`config.mk`:
```
export PLATFORM = asap7
export DESIGN_NAME = mem_addr_sched_flat
export DESIGN_NICKNAME = d
export VERILOG_FILES = /design/src/rtl/mem_addr_sched_if.sv /design/src/rtl/mem_addr_sched.sv /design/src/flat_wrapper.sv
export SDC_FILE = /design/constraint.sdc
export NUM_CORES = 1
export LEC_CHECK = 0
export ABC_AREA = 1
export BUFFER_PORTS_ARGS = -buffer_cell BUFx2_ASAP7_75t_R
export CAP_MARGIN = 5
export CORE_MARGIN = 1.2
export CORE_UTILIZATION = 35
export CORNER = BC
export CTS_CLUSTER_SIZE = 12
export DETAILED_ROUTE_END_ITERATION = 7
export SLEW_MARGIN = 15
export SYNTH_ARGS = -nofsm -noshare
export SYNTH_HDL_FRONTEND = slang
export SYNTH_SLANG_ARGS = --single-unit
```
`constraint.sdc`:
```
# times in ps, capacitances in fF
create_clock -name clk -period 160 [get_ports clk]
set_input_delay 8 -clock clk [delete_from_list [all_inputs] [get_ports clk]]
set_output_delay 8 -clock clk [all_outputs]
set_load 5 [all_outputs]
```
`src/rtl/mem_addr_sched_if.sv`:
```
// Bundle of requester, dual-rail bus and status signals around mem_addr_sched.
// The slave view belongs to the scheduler and the master view to whatever drives it.
interface mem_addr_sched_if #(
  parameter int AW = 4
) ();
  logic          pc_req;
  logic [AW-1:0] pc_addr;
  logic          pc_gnt;
  logic          ins_req;
  logic [AW-1:0] ins_addr;
  logic          ins_gnt;
  logic [1:0]    ph0;
  logic [2*AW-1:0] addr_dr;
  logic          mem_ack;
  logic          busy;
  logic          err;
  logic          err_clr;

  modport slave (
    input  pc_req, pc_addr, ins_req, ins_addr, mem_ack, err_clr,
    output pc_gnt, ins_gnt, ph0, addr_dr, busy, err
  );

  modport master (
    output pc_req, pc_addr, ins_req, ins_addr, mem_ack, err_clr,
    input  pc_gnt, ins_gnt, ph0, addr_dr, busy, err
  );
endinterface

```
`src/rtl/mem_addr_sched.sv`:
```
// Arbitrates PC fetch and operand requests onto a dual-rail address bus and
// runs the four-phase DATA/NULL handshake against a synchronized completion ack.
module mem_addr_sched #(
  parameter int AW      = 4,
  parameter int TIMEOUT = 64
) (
  input  logic            clk,
  input  logic            rst,
  mem_addr_sched_if.slave bus
);
  localparam int CW = $clog2(TIMEOUT);
  localparam logic [CW-1:0] CNT_LAST = CW'(TIMEOUT - 1);

  typedef enum logic [1:0] {
    IDLE  = 2'd0,
    DATA  = 2'd1,
    NULLW = 2'd2
  } state_t;

  state_t          state_q, state_d;
  logic            ack_m, ack_s;
  logic [CW-1:0]   cnt_q, cnt_d;
  logic            src_q, src_d;
  logic            last_q, last_d;
  logic [AW-1:0]   addr_q, addr_d;
  logic            sel_ins;
  logic            err_d, pc_gnt_d, ins_gnt_d, busy_d;
  logic [1:0]      ph0_d;
  logic [2*AW-1:0] addr_dr_d;

  function automatic logic [2*AW-1:0] dual_rail(input logic [AW-1:0] a);
    logic [2*AW-1:0] r;
    r = '0;
    for (int i = 0; i < AW; i++) begin
      r[2*i +: 2] = a[i] ? 2'b10 : 2'b01;
    end
    return r;
  endfunction

  // mem_ack is asynchronous to clk; only ack_s feeds the FSM
  always_ff @(posedge clk) begin
    if (rst) begin
      ack_m <= 1'b0;
      ack_s <= 1'b0;
    end else begin
      ack_m <= bus.mem_ack;
      ack_s <= ack_m;
    end
  end

  // src/last encoding: 1 = instruction requester, 0 = PC requester
  always_comb begin
    state_d   = state_q;
    cnt_d     = cnt_q;
    src_d     = src_q;
    last_d    = last_q;
    addr_d    = addr_q;
    sel_ins   = 1'b0;
    pc_gnt_d  = 1'b0;
    ins_gnt_d = 1'b0;
    err_d     = bus.err & ~bus.err_clr;
    unique case (state_q)
      IDLE: begin
        if ((bus.pc_req || bus.ins_req) && !ack_s) begin
          sel_ins = bus.ins_req && (!bus.pc_req || !last_q);
          src_d   = sel_ins;
          addr_d  = sel_ins ? bus.ins_addr : bus.pc_addr;
          cnt_d   = '0;
          state_d = DATA;
        end
      end
      DATA: begin
        if (ack_s) begin
          cnt_d   = '0;
          state_d = NULLW;
        end else if (cnt_q == CNT_LAST) begin
          err_d   = 1'b1;
          state_d = IDLE;
        end else begin
          cnt_d = cnt_q + CW'(1);
        end
      end
      NULLW: begin
        if (!ack_s) begin
          pc_gnt_d  = ~src_q;
          ins_gnt_d = src_q;
          last_d    = src_q;
          state_d   = IDLE;
        end else if (cnt_q == CNT_LAST) begin
          err_d   = 1'b1;
          state_d = IDLE;
        end else begin
          cnt_d = cnt_q + CW'(1);
        end
      end
      default: state_d = IDLE;
    endcase
  end

  // Bus word derives from the next state so ph0 and addr_dr switch on one edge
  always_comb begin
    ph0_d     = 2'b00;
    addr_dr_d = '0;
    busy_d    = (state_d != IDLE);
    if (state_d == DATA) begin
      ph0_d     = src_d ? 2'b10 : 2'b01;
      addr_dr_d = dual_rail(addr_d);
    end
  end

  always_ff @(posedge clk) begin
    if (rst) begin
      state_q     <= IDLE;
      cnt_q       <= '0;
      last_q      <= 1'b0;
      bus.ph0     <= 2'b00;
      bus.addr_dr <= '0;
      bus.pc_gnt  <= 1'b0;
      bus.ins_gnt <= 1'b0;
      bus.busy    <= 1'b0;
      bus.err     <= 1'b0;
    end else begin
      state_q     <= state_d;
      cnt_q       <= cnt_d;
      last_q      <= last_d;
      bus.ph0     <= ph0_d;
      bus.addr_dr <= addr_dr_d;
      bus.pc_gnt  <= pc_gnt_d;
      bus.ins_gnt <= ins_gnt_d;
      bus.busy    <= busy_d;
      bus.err     <= err_d;
    end
  end

  always_ff @(posedge clk) begin
    src_q  <= src_d;
    addr_q <= addr_d;
  end
endmodule

```
`src/flat_wrapper.sv`:
```
// flat-port wrapper written by rule: the top's interface ports become plain ports
module mem_addr_sched_flat 
#(
  parameter int AW      = 4,
  parameter int TIMEOUT = 64
)
  (clk, rst, bus_pc_req, bus_pc_addr, bus_ins_req, bus_ins_addr, bus_mem_ack, bus_err_clr, bus_pc_gnt, bus_ins_gnt, bus_ph0, bus_addr_dr, bus_busy, bus_err);
  mem_addr_sched_if #(.AW(AW)) bus_i ();
  input  logic clk;
  input  logic rst;
  input wire logic [$bits(bus_i.pc_req)-1:0] bus_pc_req;
  input wire logic [$bits(bus_i.pc_addr)-1:0] bus_pc_addr;
  input wire logic [$bits(bus_i.ins_req)-1:0] bus_ins_req;
  input wire logic [$bits(bus_i.ins_addr)-1:0] bus_ins_addr;
  input wire logic [$bits(bus_i.mem_ack)-1:0] bus_mem_ack;
  input wire logic [$bits(bus_i.err_clr)-1:0] bus_err_clr;
  output wire logic [$bits(bus_i.pc_gnt)-1:0] bus_pc_gnt;
  output wire logic [$bits(bus_i.ins_gnt)-1:0] bus_ins_gnt;
  output wire logic [$bits(bus_i.ph0)-1:0] bus_ph0;
  output wire logic [$bits(bus_i.addr_dr)-1:0] bus_addr_dr;
  output wire logic [$bits(bus_i.busy)-1:0] bus_busy;
  output wire logic [$bits(bus_i.err)-1:0] bus_err;
  assign bus_i.pc_req = bus_pc_req;
  assign bus_i.pc_addr = bus_pc_addr;
  assign bus_i.ins_req = bus_ins_req;
  assign bus_i.ins_addr = bus_ins_addr;
  assign bus_i.mem_ack = bus_mem_ack;
  assign bus_i.err_clr = bus_err_clr;
  assign bus_pc_gnt = bus_i.pc_gnt;
  assign bus_ins_gnt = bus_i.ins_gnt;
  assign bus_ph0 = bus_i.ph0;
  assign bus_addr_dr = bus_i.addr_dr;
  assign bus_busy = bus_i.busy;
  assign bus_err = bus_i.err;
  mem_addr_sched #(.AW(AW), .TIMEOUT(TIMEOUT)) u_core (.clk(clk), .rst(rst), .bus(bus_i));
endmodule
```
`asap7_excerpts/config.mk`:
```
# Some lines of asap7/config.mk
# The design's config.mk overrides what is set with ?=.
export DONT_USE_CELLS          = *x1p*_ASAP7* *xp*_ASAP7*
export DONT_USE_CELLS          += SDF* ICG*
export PLACE_DENSITY ?= 0.60
export MIN_ROUTING_LAYER       ?= M2
export MIN_CLK_ROUTING_LAYER   ?= M4
export MAX_ROUTING_LAYER       ?= M7
```
`asap7_excerpts/tech.lef`:
```
# Some lines of asap7/lef/asap7_tech_1x_201209.lef
LAYER M2
  TYPE ROUTING ;
  DIRECTION HORIZONTAL ;
  WIDTH 0.018 ;
  PITCH 0.045 0.036 ;
END M2
LAYER M3
  TYPE ROUTING ;
  DIRECTION VERTICAL ;
  PITCH 0.036 ;
  WIDTH 0.018 ;
END M3
LAYER M4
  TYPE ROUTING ;
  DIRECTION HORIZONTAL ;
  PITCH 0.048 ;
  WIDTH 0.024 ;
END M4
LAYER M5
  TYPE ROUTING ;
  DIRECTION VERTICAL ;
  PITCH 0.048 ;
  WIDTH 0.024 ;
END M5
LAYER M6
  TYPE ROUTING ;
  DIRECTION HORIZONTAL ;
  PITCH 0.064 ;
  WIDTH 0.032 ;
END M6
LAYER M7
  TYPE ROUTING ;
  DIRECTION VERTICAL ;
  PITCH 0.064 ;
  WIDTH 0.032 ;
  TYPE ROUTING ;
  DIRECTION VERTICAL ;
END M7
# Some lines of asap7/lef/asap7sc7p5t_28_R_1x_220121a.lef
SITE asap7sc7p5t
  CLASS CORE ;
  SIZE 0.054 BY 0.270 ;
END asap7sc7p5t
```
`asap7_excerpts/setRC.tcl`:
```
# Some lines of asap7/setRC.tcl
# Resistance in kohm and capacitance in fF, per um of wire. Final timing uses extracted values instead.
set_layer_rc -layer M2 -resistance 4.62311E-02 -capacitance 1.84542E-01
set_layer_rc -layer M3 -resistance 3.63251E-02 -capacitance 1.53955E-01
set_layer_rc -layer M4 -resistance 2.03083E-02 -capacitance 1.89434E-01
set_layer_rc -layer M5 -resistance 1.93005E-02 -capacitance 1.71593E-01
set_layer_rc -layer M6 -resistance 1.18619E-02 -capacitance 1.76146E-01
set_layer_rc -layer M7 -resistance 1.25311E-02 -capacitance 1.47030E-01
set_wire_rc -signal -resistance 3.23151E-02 -capacitance 1.73323E-01
set_wire_rc -clock -resistance 5.13971E-02 -capacitance 1.44549E-01
```
`asap7_excerpts/cells.lib`:
```
/* An excerpt, not the whole library; the values are those that the flow read. It holds, for a
   selection of cell families, the type with the most instances after synthesis of run 1. Some cells
   of the worst setup path after synthesis of run 1 are included. Some of that path's arcs have
   their delay table, in full. The other tables are samples, cut to their first index points. Units
   and nominal conditions, the same in each file, are given once. Other cells, attributes and tables
   are omitted. */
/* asap7/lib/NLDM/asap7sc7p5t_INVBUF_RVT_FF_nldm_220122.lib.gz */
library (asap7sc7p5t_INVBUF_RVT_FF_nldm_211120) {
  delay_model : table_lookup;
  capacitive_load_unit (1,ff);
  leakage_power_unit : "1pW";
  time_unit : "1ps";
  voltage_unit : "1V";
  input_threshold_pct_fall : 50;
  input_threshold_pct_rise : 50;
  nom_temperature : 0;
  nom_voltage : 0.77;
  output_threshold_pct_fall : 50;
  output_threshold_pct_rise : 50;
  slew_lower_threshold_pct_fall : 10;
  slew_lower_threshold_pct_rise : 10;
  slew_upper_threshold_pct_fall : 90;
  slew_upper_threshold_pct_rise : 90;
  operating_conditions (PVT_0P77V_0C) {
    process : 1;
    temperature : 0;
    voltage : 0.77;
  }
  lu_table_template (delay_template_7x7_x1) {
    variable_1 : input_net_transition;
    variable_2 : total_output_net_capacitance;
  }
  cell (BUFx12f_ASAP7_75t_R) {
    area : 0.26244;
    pin (Y) {
      direction : output;
      function : "A";
      timing () {
        related_pin : "A";
        timing_sense : positive_unate;
        timing_type : combinational;
        cell_fall (delay_template_7x7_x1) {
          index_1 ("5, 10, 20, 40, 80, 160, 320");
          index_2 ("5.76, 11.52, 23.04, 46.08, 92.16, 184.32, 368.64");
          values ( \
            "12.252, 13.9989, 16.9135, 22.1278, 31.9075, 51.2091, 89.6831", \
            "13.8548, 15.603, 18.5397, 23.7199, 33.5404, 52.8436, 91.3182", \
            "16.8647, 18.6264, 21.5805, 26.7748, 36.5894, 55.8234, 94.3049", \
            "21.2243, 23.0763, 26.1282, 31.413, 41.3017, 60.529, 99.0054", \
            "27.3667, 29.3252, 32.5475, 37.9913, 47.9343, 67.343, 105.668", \
            "35.987, 38.1467, 41.6004, 47.2449, 57.2506, 76.5994, 115.15", \
            "48.4865, 50.9096, 54.6943, 60.816, 71.0482, 90.4158, 128.824" \
          );
        }
      }
    }
    pin (A) {
      direction : input;
      capacitance : 2.60175;
    }
  }
  cell (INVx1_ASAP7_75t_R) {
    area : 0.04374;
    leakage_power () {
      value : 32.6162;
    }
    pin (Y) {
      direction : output;
      function : "!A";
    }
    pin (A) {
      direction : input;
      capacitance : 0.683716;
    }
  }
}
/* asap7/lib/NLDM/asap7sc7p5t_SIMPLE_RVT_FF_nldm_211120.lib.gz */
library (asap7sc7p5t_SIMPLE_RVT_FF_nldm_250407) {
  lu_table_template (delay_template_7x7) {
    variable_1 : input_net_transition;
    variable_2 : total_output_net_capacitance;
  }
  power_lut_template (power_template_7x7) {
    variable_1 : input_transition_time;
    variable_2 : total_output_net_capacitance;
  }
  cell (NOR2x1_ASAP7_75t_R) {
    area : 0.08748;
    cell_leakage_power : 45.8729;
    leakage_power () {
      value : 45.8729;
    }
    pin (Y) {
      direction : output;
      function : "(!A * !B)";
      internal_power () {
        related_pin : "B";
        rise_power (power_template_7x7) {
          index_1 ("5, 10, 20");
          index_2 ("0.72, 1.44, 2.88");
          values ( \
            "0.582777, 0.596245, 0.607077", \
            "0.567803, 0.578972, 0.593691", \
            "0.565157, 0.570824, 0.580211" \
          );
        }
      }
    }
    pin (A) {
      direction : input;
      capacitance : 1.08944;
    }
    pin (B) {
      direction : input;
      capacitance : 1.10419;
    }
  }
  cell (NOR2x2_ASAP7_75t_R) {
    area : 0.1458;
    pin (Y) {
      direction : output;
      function : "(!A * !B)";
      timing () {
        related_pin : "B";
        timing_sense : negative_unate;
        timing_type : combinational;
        cell_fall (delay_template_7x7) {
          index_1 ("5, 10, 20, 40, 80, 160, 320");
          index_2 ("1.44, 2.88, 5.76, 11.52, 23.04, 46.08, 92.16");
          values ( \
            "5.86813, 7.70801, 11.1926, 17.9782, 31.4243, 58.2218, 111.784", \
            "7.20706, 9.18673, 12.7118, 19.545, 33.0224, 59.8424, 113.377", \
            "8.93499, 11.553, 15.7468, 22.679, 36.2024, 63.0602, 116.682", \
            "11.2469, 14.6501, 20.1329, 28.7236, 42.6161, 69.531, 123.135", \
            "14.3224, 18.793, 26.023, 37.358, 54.6758, 82.4575, 136.105", \
            "18.4472, 24.3319, 33.7411, 48.7668, 71.5415, 106.529, 162.142", \
            "23.7494, 31.6237, 44.0818, 63.6772, 93.9787, 140.067, 210.148" \
          );
        }
      }
    }
    pin (A) {
      direction : input;
      capacitance : 2.10831;
    }
    pin (B) {
      direction : input;
      capacitance : 2.22658;
    }
  }
}
/* asap7/lib/NLDM/asap7sc7p5t_SEQ_RVT_FF_nldm_220123.lib */
library (asap7sc7p5t_SEQ_RVT_FF_nldm_220123) {
  power_lut_template (passive_power_template_7x1) {
    variable_1 : input_transition_time;
  }
  cell (DFFHQNx1_ASAP7_75t_R) {
    area : 0.2916;
    leakage_power () {
      value : 150.698;
    }
    pin (QN) {
      direction : output;
      function : "IQN";
    }
    pin (CLK) {
      direction : input;
      capacitance : 0.52201;
      internal_power () {
        when : "(!D * !QN)";
        fall_power (passive_power_template_7x1) {
          index_1 ("5, 10, 20");
          values ( \
            "0.729938, 0.724046, 0.718802" \
          );
        }
      }
    }
    pin (D) {
      direction : input;
      capacitance : 0.62135;
    }
    ff (IQN,IQNN) {
      clocked_on : "CLK";
      next_state : "!D";
    }
  }
}
```
# Cells and area after synthesis of run 1, for the excerpt's cell types

Cells by type:

| cell                          | count | total area (sq um) |
|---|---|---|
| INVx1                         | 37    | 1.618 |
| DFFHQNx1                      | 30    | 8.748 |
| NOR2x1                        | 27    | 2.362 |
| NOR2x2                        | 11    | 1.604 |
| BUFx12f                       | 2     | 0.525 |
| types not in the excerpt (16) | 79    | 8.150 |
| all cells                     | 186   | 23.007 |

# Slew, load and delay along the worst setup path after synthesis of run 1

OpenSTA, ideal clock, no wires.

Path type: register to register
Launch clock arrival: 0.0 ps

Arc by arc:

| cell     | timing arc | edge in and out | input transition (ps) | load capacitance (fF) | arc delay (ps) |
|---|---|---|---|---|---|
| DFFHQNx1 | CLK -> QN  | rise -> rise    | 0.0                   | 4.12                  | 44.9 |
| NOR2x2   | B -> Y     | rise -> fall    | 32.8                  | 5.22                  | 17.6 |
| NAND2x2  | A -> Y     | fall -> rise    | 21.4                  | 4.72                  | 17.7 |
| NOR2x1   | B -> Y     | rise -> fall    | 21.8                  | 2.48                  | 14.8 |
| NOR2x1   | B -> Y     | fall -> rise    | 19.8                  | 1.08                  | 10.5 |
| OAI21x1  | A2 -> Y    | rise -> fall    | 13.4                  | 4.78                  | 16.0 |
| BUFx12f  | A -> Y     | fall -> fall    | 30.8                  | 19.68                 | 23.1 |
| NOR2x2   | A -> Y     | fall -> rise    | 14.1                  | 0.62                  | 7.4 |

Arrival time: 152.1 ps
Required time: 144.6 ps
Slack: -7.4 ps

==> results of run 1 <==
## routing by layer
layer | part of all wire | global-route usage | wire length [µm] | vias to the layer above
M7 | 0 | 0 | 0 | -
M6 | 0 | 0 | 0 | 0
M5 | 0.058 | 0.0186 | 21 | 0
M4 | 0.056 | 0.0183 | 20 | 23
M3 | 0.45 | 0.0834 | 161 | 49
M2 | 0.43 | 0.0925 | 156 | 771
M1 | - | - | - | 690
## power by group through the flow
| stage | clock network (µW) | registers (µW) | logic (µW) |
|---|---|---|---|
| final | 169 | 336 | 223 |
| after global routing | 178 | 337 | 234 |
| after CTS | 172 | 336 | 224 |
| after detailed placement | 0 | 347 | 214 |
| after global placement | 0 | 347 | 214 |
| after floorplan | 0 | 347 | 172 |
## area by class of cell
type | instances | area (µm²) | area share
Clock inverter | 2 | 0.146 | 0.00488
Multi-Input combinational cell | 111 | 11.7 | 0.391
Clock buffer | 6 | 0.481 | 0.0161
Inverter | 40 | 1.79 | 0.0600
Timing Repair Buffer | 64 | 5.31 | 0.178
Sequential cell | 30 | 8.78 | 0.294
Tap cell | 58 | 1.69 | 0.0566
## worst max-delay path, stage by stage (launching register included)
cell and delay (ps):
DFFHQNx1 42, INVx1 10, NAND2x1 12, NAND2x2 19
INVx1 21, OAI21x1 14, OAI21x1 8, BUFx2 14
NOR2x1 6
## registers in the layout (all words and copies together) (netlist names), 2 cells and up
name,cells
u_core.bus.addr_dr,8
u_core.state_q,2
u_core.addr_q,4
u_core.cnt_q,6
u_core.bus.ph0,2
## logic make-up after synthesis
group	share of synthesized area
and+or+nand+nor	0.296
AOI/OAI and AO/OA	0.203
xor gates and xnor gates	0.00697
DFF	0.380
buffers and inverters	0.114
## repair_timing
item,4_1_cts,5_1_grt
hold buffers,15,0
setup endpoints to repair,1,11
gates resized for setup,0,3
setup buffers,1,0
endpoints found under the hold margin,11,0
## metrics by stage
step / TNS (ps) / utilization / hold slack, ps / worst slack (ps) / instances
after floorplan: -69.2 / - / 10.2 / -7.45 / 186
after global placement: 0 / 0.444 / 22.0 / 1.02 / 287
final: 0 / 0.474 / 2.77 / 5.66 / 311
after global routing: -0.160 / 0.474 / 2.44 / -0.160 / 311
after CTS: 0 / 0.473 / 0.516 / 3.87 / 311
after detailed placement: 0 / 0.444 / 22.0 / 0.0833 / 287
## cells in the final DEF, fill, tap and decap left out
cell and count:
NAND2x1 16, BUFx3 16, OR2x2 2, INVx3 2, OAI22x1 1, DFFHQNx1 28
AND3x1 3, OAI21x1 16, BUFx6f 5, OA21x2 2, DFFHQNx2 2, AND3x2 1
XOR2x2 1, INVx2 3, NOR2x2 12, BUFx4f 2, NAND2x2 2, BUFx2 47
AND2x2 7, AOI21x1 18, NOR2x1 26, INVx1 37, AO21x1 4
## worst paths after layout
check	start	endpoint	slack, ps	depth (start not counted)
setup reg to reg	u_core.last_q	u_core.bus.addr_dr[7]	6	8
setup / recovery	u_core.last_q	u_core.bus.addr_dr[7]	6	8
hold reg to reg	u_core.ack_m	u_core.ack_s	33	1
hold / removal	rst	u_core.ack_s	3	3
==> impl_metrics.ini, run 1 <==
[synth]
avgSynthCellArea_um2 = 0.124
yosysMostFrequentCell = INVx1
synth.top_cells.by_area = DFFHQNx1, NOR2x1, AOI21x1
async_reset_ff_frac = 0
ys_types = 21
ys.flop_type = DFFHQNx1
seq_area_frac_synth = 0.380
synthesis.instances = 186
synth_top_cell_area_share = 0.380
syn_nets = 200
yosys-top-cells-count = INVx1, DFFHQNx1, NOR2x1
synth_top_area_cell = DFFHQNx1
ys_warn_count = 1
ys_seq_elements = 30
syn_area_um2 = 23.0

[clocking]
cts_htree_levels = 2
clock_latency_ps = 37
cts_tree = done
clockBufferDepth = 2
cts.sinks = 30
cts_buffers = 5
clkTransAtPathRegs_ps = 22
cts-root-buf = BUFx2

[timing]
post-route-period-util = 0.965
drv_slew = 0
fin_crit_ps = 154
tightestPinTransition_ps = 42.4
fmaxAchievable_mhz = 6480
timing_hold_violations_final = 0
setup_viol_count_final = 0
rsz0062_at_grt = yes
skew_ps = 3.52
slew_headroom = 0.868

[detailed_routing]
num_vias = 1533
ant_nets = 0
detail_route.wirelength_um = 360
wl_per_cell_um = 1.16
drt_iter0_markers = 1
drc = 0
drt_first_pass_iters = 2
via_per_inst = 4.93

[power_and_ir_drop]
power_frac_comb = 0.306
ir_drop_mv = 4.55
p_leak_uw = 0.0180
power.switching_uw = 250
pwr-share-clk = 0.232
p_per_area_nw_per_um2 = 24400
total_power_uw = 728
intPower_uw = 478
p_seq_frac = 0.461
switching_share = 0.343

[global_routing]
grt_max_degree = 11
grt_pass1_wl_um = 627
grt_pass1_vias = 1544
grt_usage = 0.0436
overflow = 0

[flow_run]
maxCapViolCount = 0

[hold_path]
hold_class = in -> reg

[placement]
hpwl_um = 294
placed_area_um2 = 28.0
port_buffers = 27
gp_congestion = 0.497

[setup_path]
worstPathArrival_ps = 184
cp.required_ps = 190
cp-start-kind = register
crit_type = reg -> reg
worstSetupEndpointType = register
worstPathMaxFanout = 6

[cells_and_area]
area_growth_pct = 29.9
postLayoutCellArea_um2 = 29.9
fillers = 334
final_layout_size_suffix_gt1_frac = 0.411
final_nets = 266
antenna_cells = 0

[floorplan]
ios = 28
core_um2 = 63.0
row_count = 29
die_y_um = 10.5
initial_utilization = 0.365
dieWidth_um = 10.5
die-area_um2 = 110

[run_status]
status = finished, final reports clean
(Power assumes the default switching activity.)
==> run 2, diff against run 1 <==
--- a/config.mk
+++ b/config.mk
@@ -13,6 +13,7 @@
 export CORNER = BC
 export CTS_CLUSTER_SIZE = 12
 export DETAILED_ROUTE_END_ITERATION = 7
+export PLACE_DENSITY = 0.66
 export SLEW_MARGIN = 15
 export SYNTH_ARGS = -nofsm -noshare
 export SYNTH_HDL_FRONTEND = slang
==> constraint.sdc (replaced) <==
# times in ps, capacitances in fF
create_clock -name clk -period 200 [get_ports clk]
set_input_delay 10 -clock clk [delete_from_list [all_inputs] [get_ports clk]]
set_output_delay 10 -clock clk [all_outputs]
set_load 5 [all_outputs]
==> impl_metrics.ini, run 2 (synthesis results as in run 1) <==
[run_status]
status = finished, final reports clean

[timing]
tightestPinTransition_ps = 53.7
setup_viol_count_final = 0
fmaxAchievable_mhz = 5870
rsz0062_at_grt = no
drv_slew = 0
fin_setup_tns_ps = 0
fin_crit_ps = 170
timing_hold_violations_final = 0
slew_headroom = 0.832
skew_ps = 2.84
post-route-period-util = 0.852

[global_routing]
grt_pass1_vias = 1410
overflow = 0
grt_usage = 0.0416
grt_pass1_wl_um = 597
grt_max_degree = 13

[power_and_ir_drop]
p_per_area_nw_per_um2 = 20100
ir_drop_mv = 4.05
total_power_uw = 540
p_leak_uw = 0.0147

[setup_path]
cp.required_ps = 228
worstSetupEndpointType = register
crit_type = reg -> reg
cp-start-kind = register
crit_buf_inv = 1
worstPathMaxFanout = 8
path_cells = INVx1 > AND3x2 > NOR2x2 > AO21x1 > NOR2x1
worstPathArrival_ps = 198
crit_family = simple AND/OR/NAND/NOR gates
crit_slowest_cell = DFFHQNx1
cpPeakStageDelay_ps = 58

[floorplan]
die-area_um2 = 110
core_um2 = 63.0
initial_utilization = 0.365
dieWidth_um = 10.5
ios = 28
row_count = 29
die_y_um = 10.5

[clocking]
cts_buffers = 5
cts_tree = done
clock_latency_ps = 35
cts.repair.resized = 0
cts.sinks = 30
clockBufferDepth = 2
clkTransAtPathRegs_ps = 19
cts_setup_buffers = 0
cts-hold-fix-buffers = 5
cts_htree_levels = 2
cts-root-buf = BUFx2

[placement]
gp_congestion = 0.494
port_buffers = 27
placed_area_um2 = 26.1
hpwl_um = 268

[cells_and_area]
register_area_um2 = 8.75
area_growth_pct = 17.0
antenna_cells = 0
multi_input_area_um2 = 11.6
largestRegisters = u_core.bus.addr_dr: 8 flops, u_core.cnt_q: 6 flops, u_core.addr_q: 4 flops
final_layout_size_suffix_gt1_frac = 0.312
fillers = 323
postLayoutCellArea_um2 = 26.9
final_nets = 236
final_cell_mix = INVx1, BUFx2, DFFHQNx1, NOR2x1, AOI21x1
top_register = u_core.bus.addr_dr
largest_reg_flops = 8

[detailed_routing]
ant_nets = 0
drt_iter0_markers = 13
wl_m2_um = 135
m4_length_um = 20
via_per_inst = 5.06
detail_route.wirelength_um = 328
drt_first_pass_iters = 2
num_vias = 1413
wl_m3_um = 150
drc = 0
wl_per_cell_um = 1.18

[flow_run]
maxCapViolCount = 0

[hold_path]
hold_class = in -> reg
==> run 2: worst min-delay path, stage by stage <==
cell and delay, ps:
BUFx2 10, BUFx2 22, OAI21x1 8
==> run 2: final timing paths <==
path              cells after the start               to          from  slack, ps
hold reg to reg                       1     u_core.ack_s  u_core.ack_m         29
hold / removal                        3  u_core.bus.busy           rst          3
setup / recovery                      5  u_core.cnt_q[2]  u_core.ack_s         30
setup reg to reg                      5  u_core.cnt_q[2]  u_core.ack_s         30
==> run 2: final cells by class <==
cell class                 count  share of cell area
inverter                      40              0.0666
timing repair buffer          34              0.0953
sequential                    30               0.325
clock buffer                   6              0.0179
tap                           58              0.0628
multi-input combinational    111               0.432
==> run 2: metal layers <==
layer  global-route usage  up-vias  share of wire
M7                      0        -              0
M6                      0        0              0
M5                 0.0212        0          0.067
M4                 0.0172       21          0.061
M3                 0.0750       48           0.46
M2                 0.0913      716           0.41
M1                      -      628              -
==> run 2: through the flow <==
stage                     hold WS [ps]  setup WS, ps  instances  utilization
after detailed placement          24.4          27.3        268        0.414
final                             2.73          29.5        279        0.427
after global placement            23.7          28.5        268        0.414
after CTS                         1.71          29.6        279        0.427
after floorplan                   12.2          32.6        186            -
after global routing              2.17          21.1        279        0.427
==> run 2: where the power goes <==
group          internal (µW)  switching [µW]
combinational           56.9            97.5
clock                   45.7            69.6
sequential               257            13.4
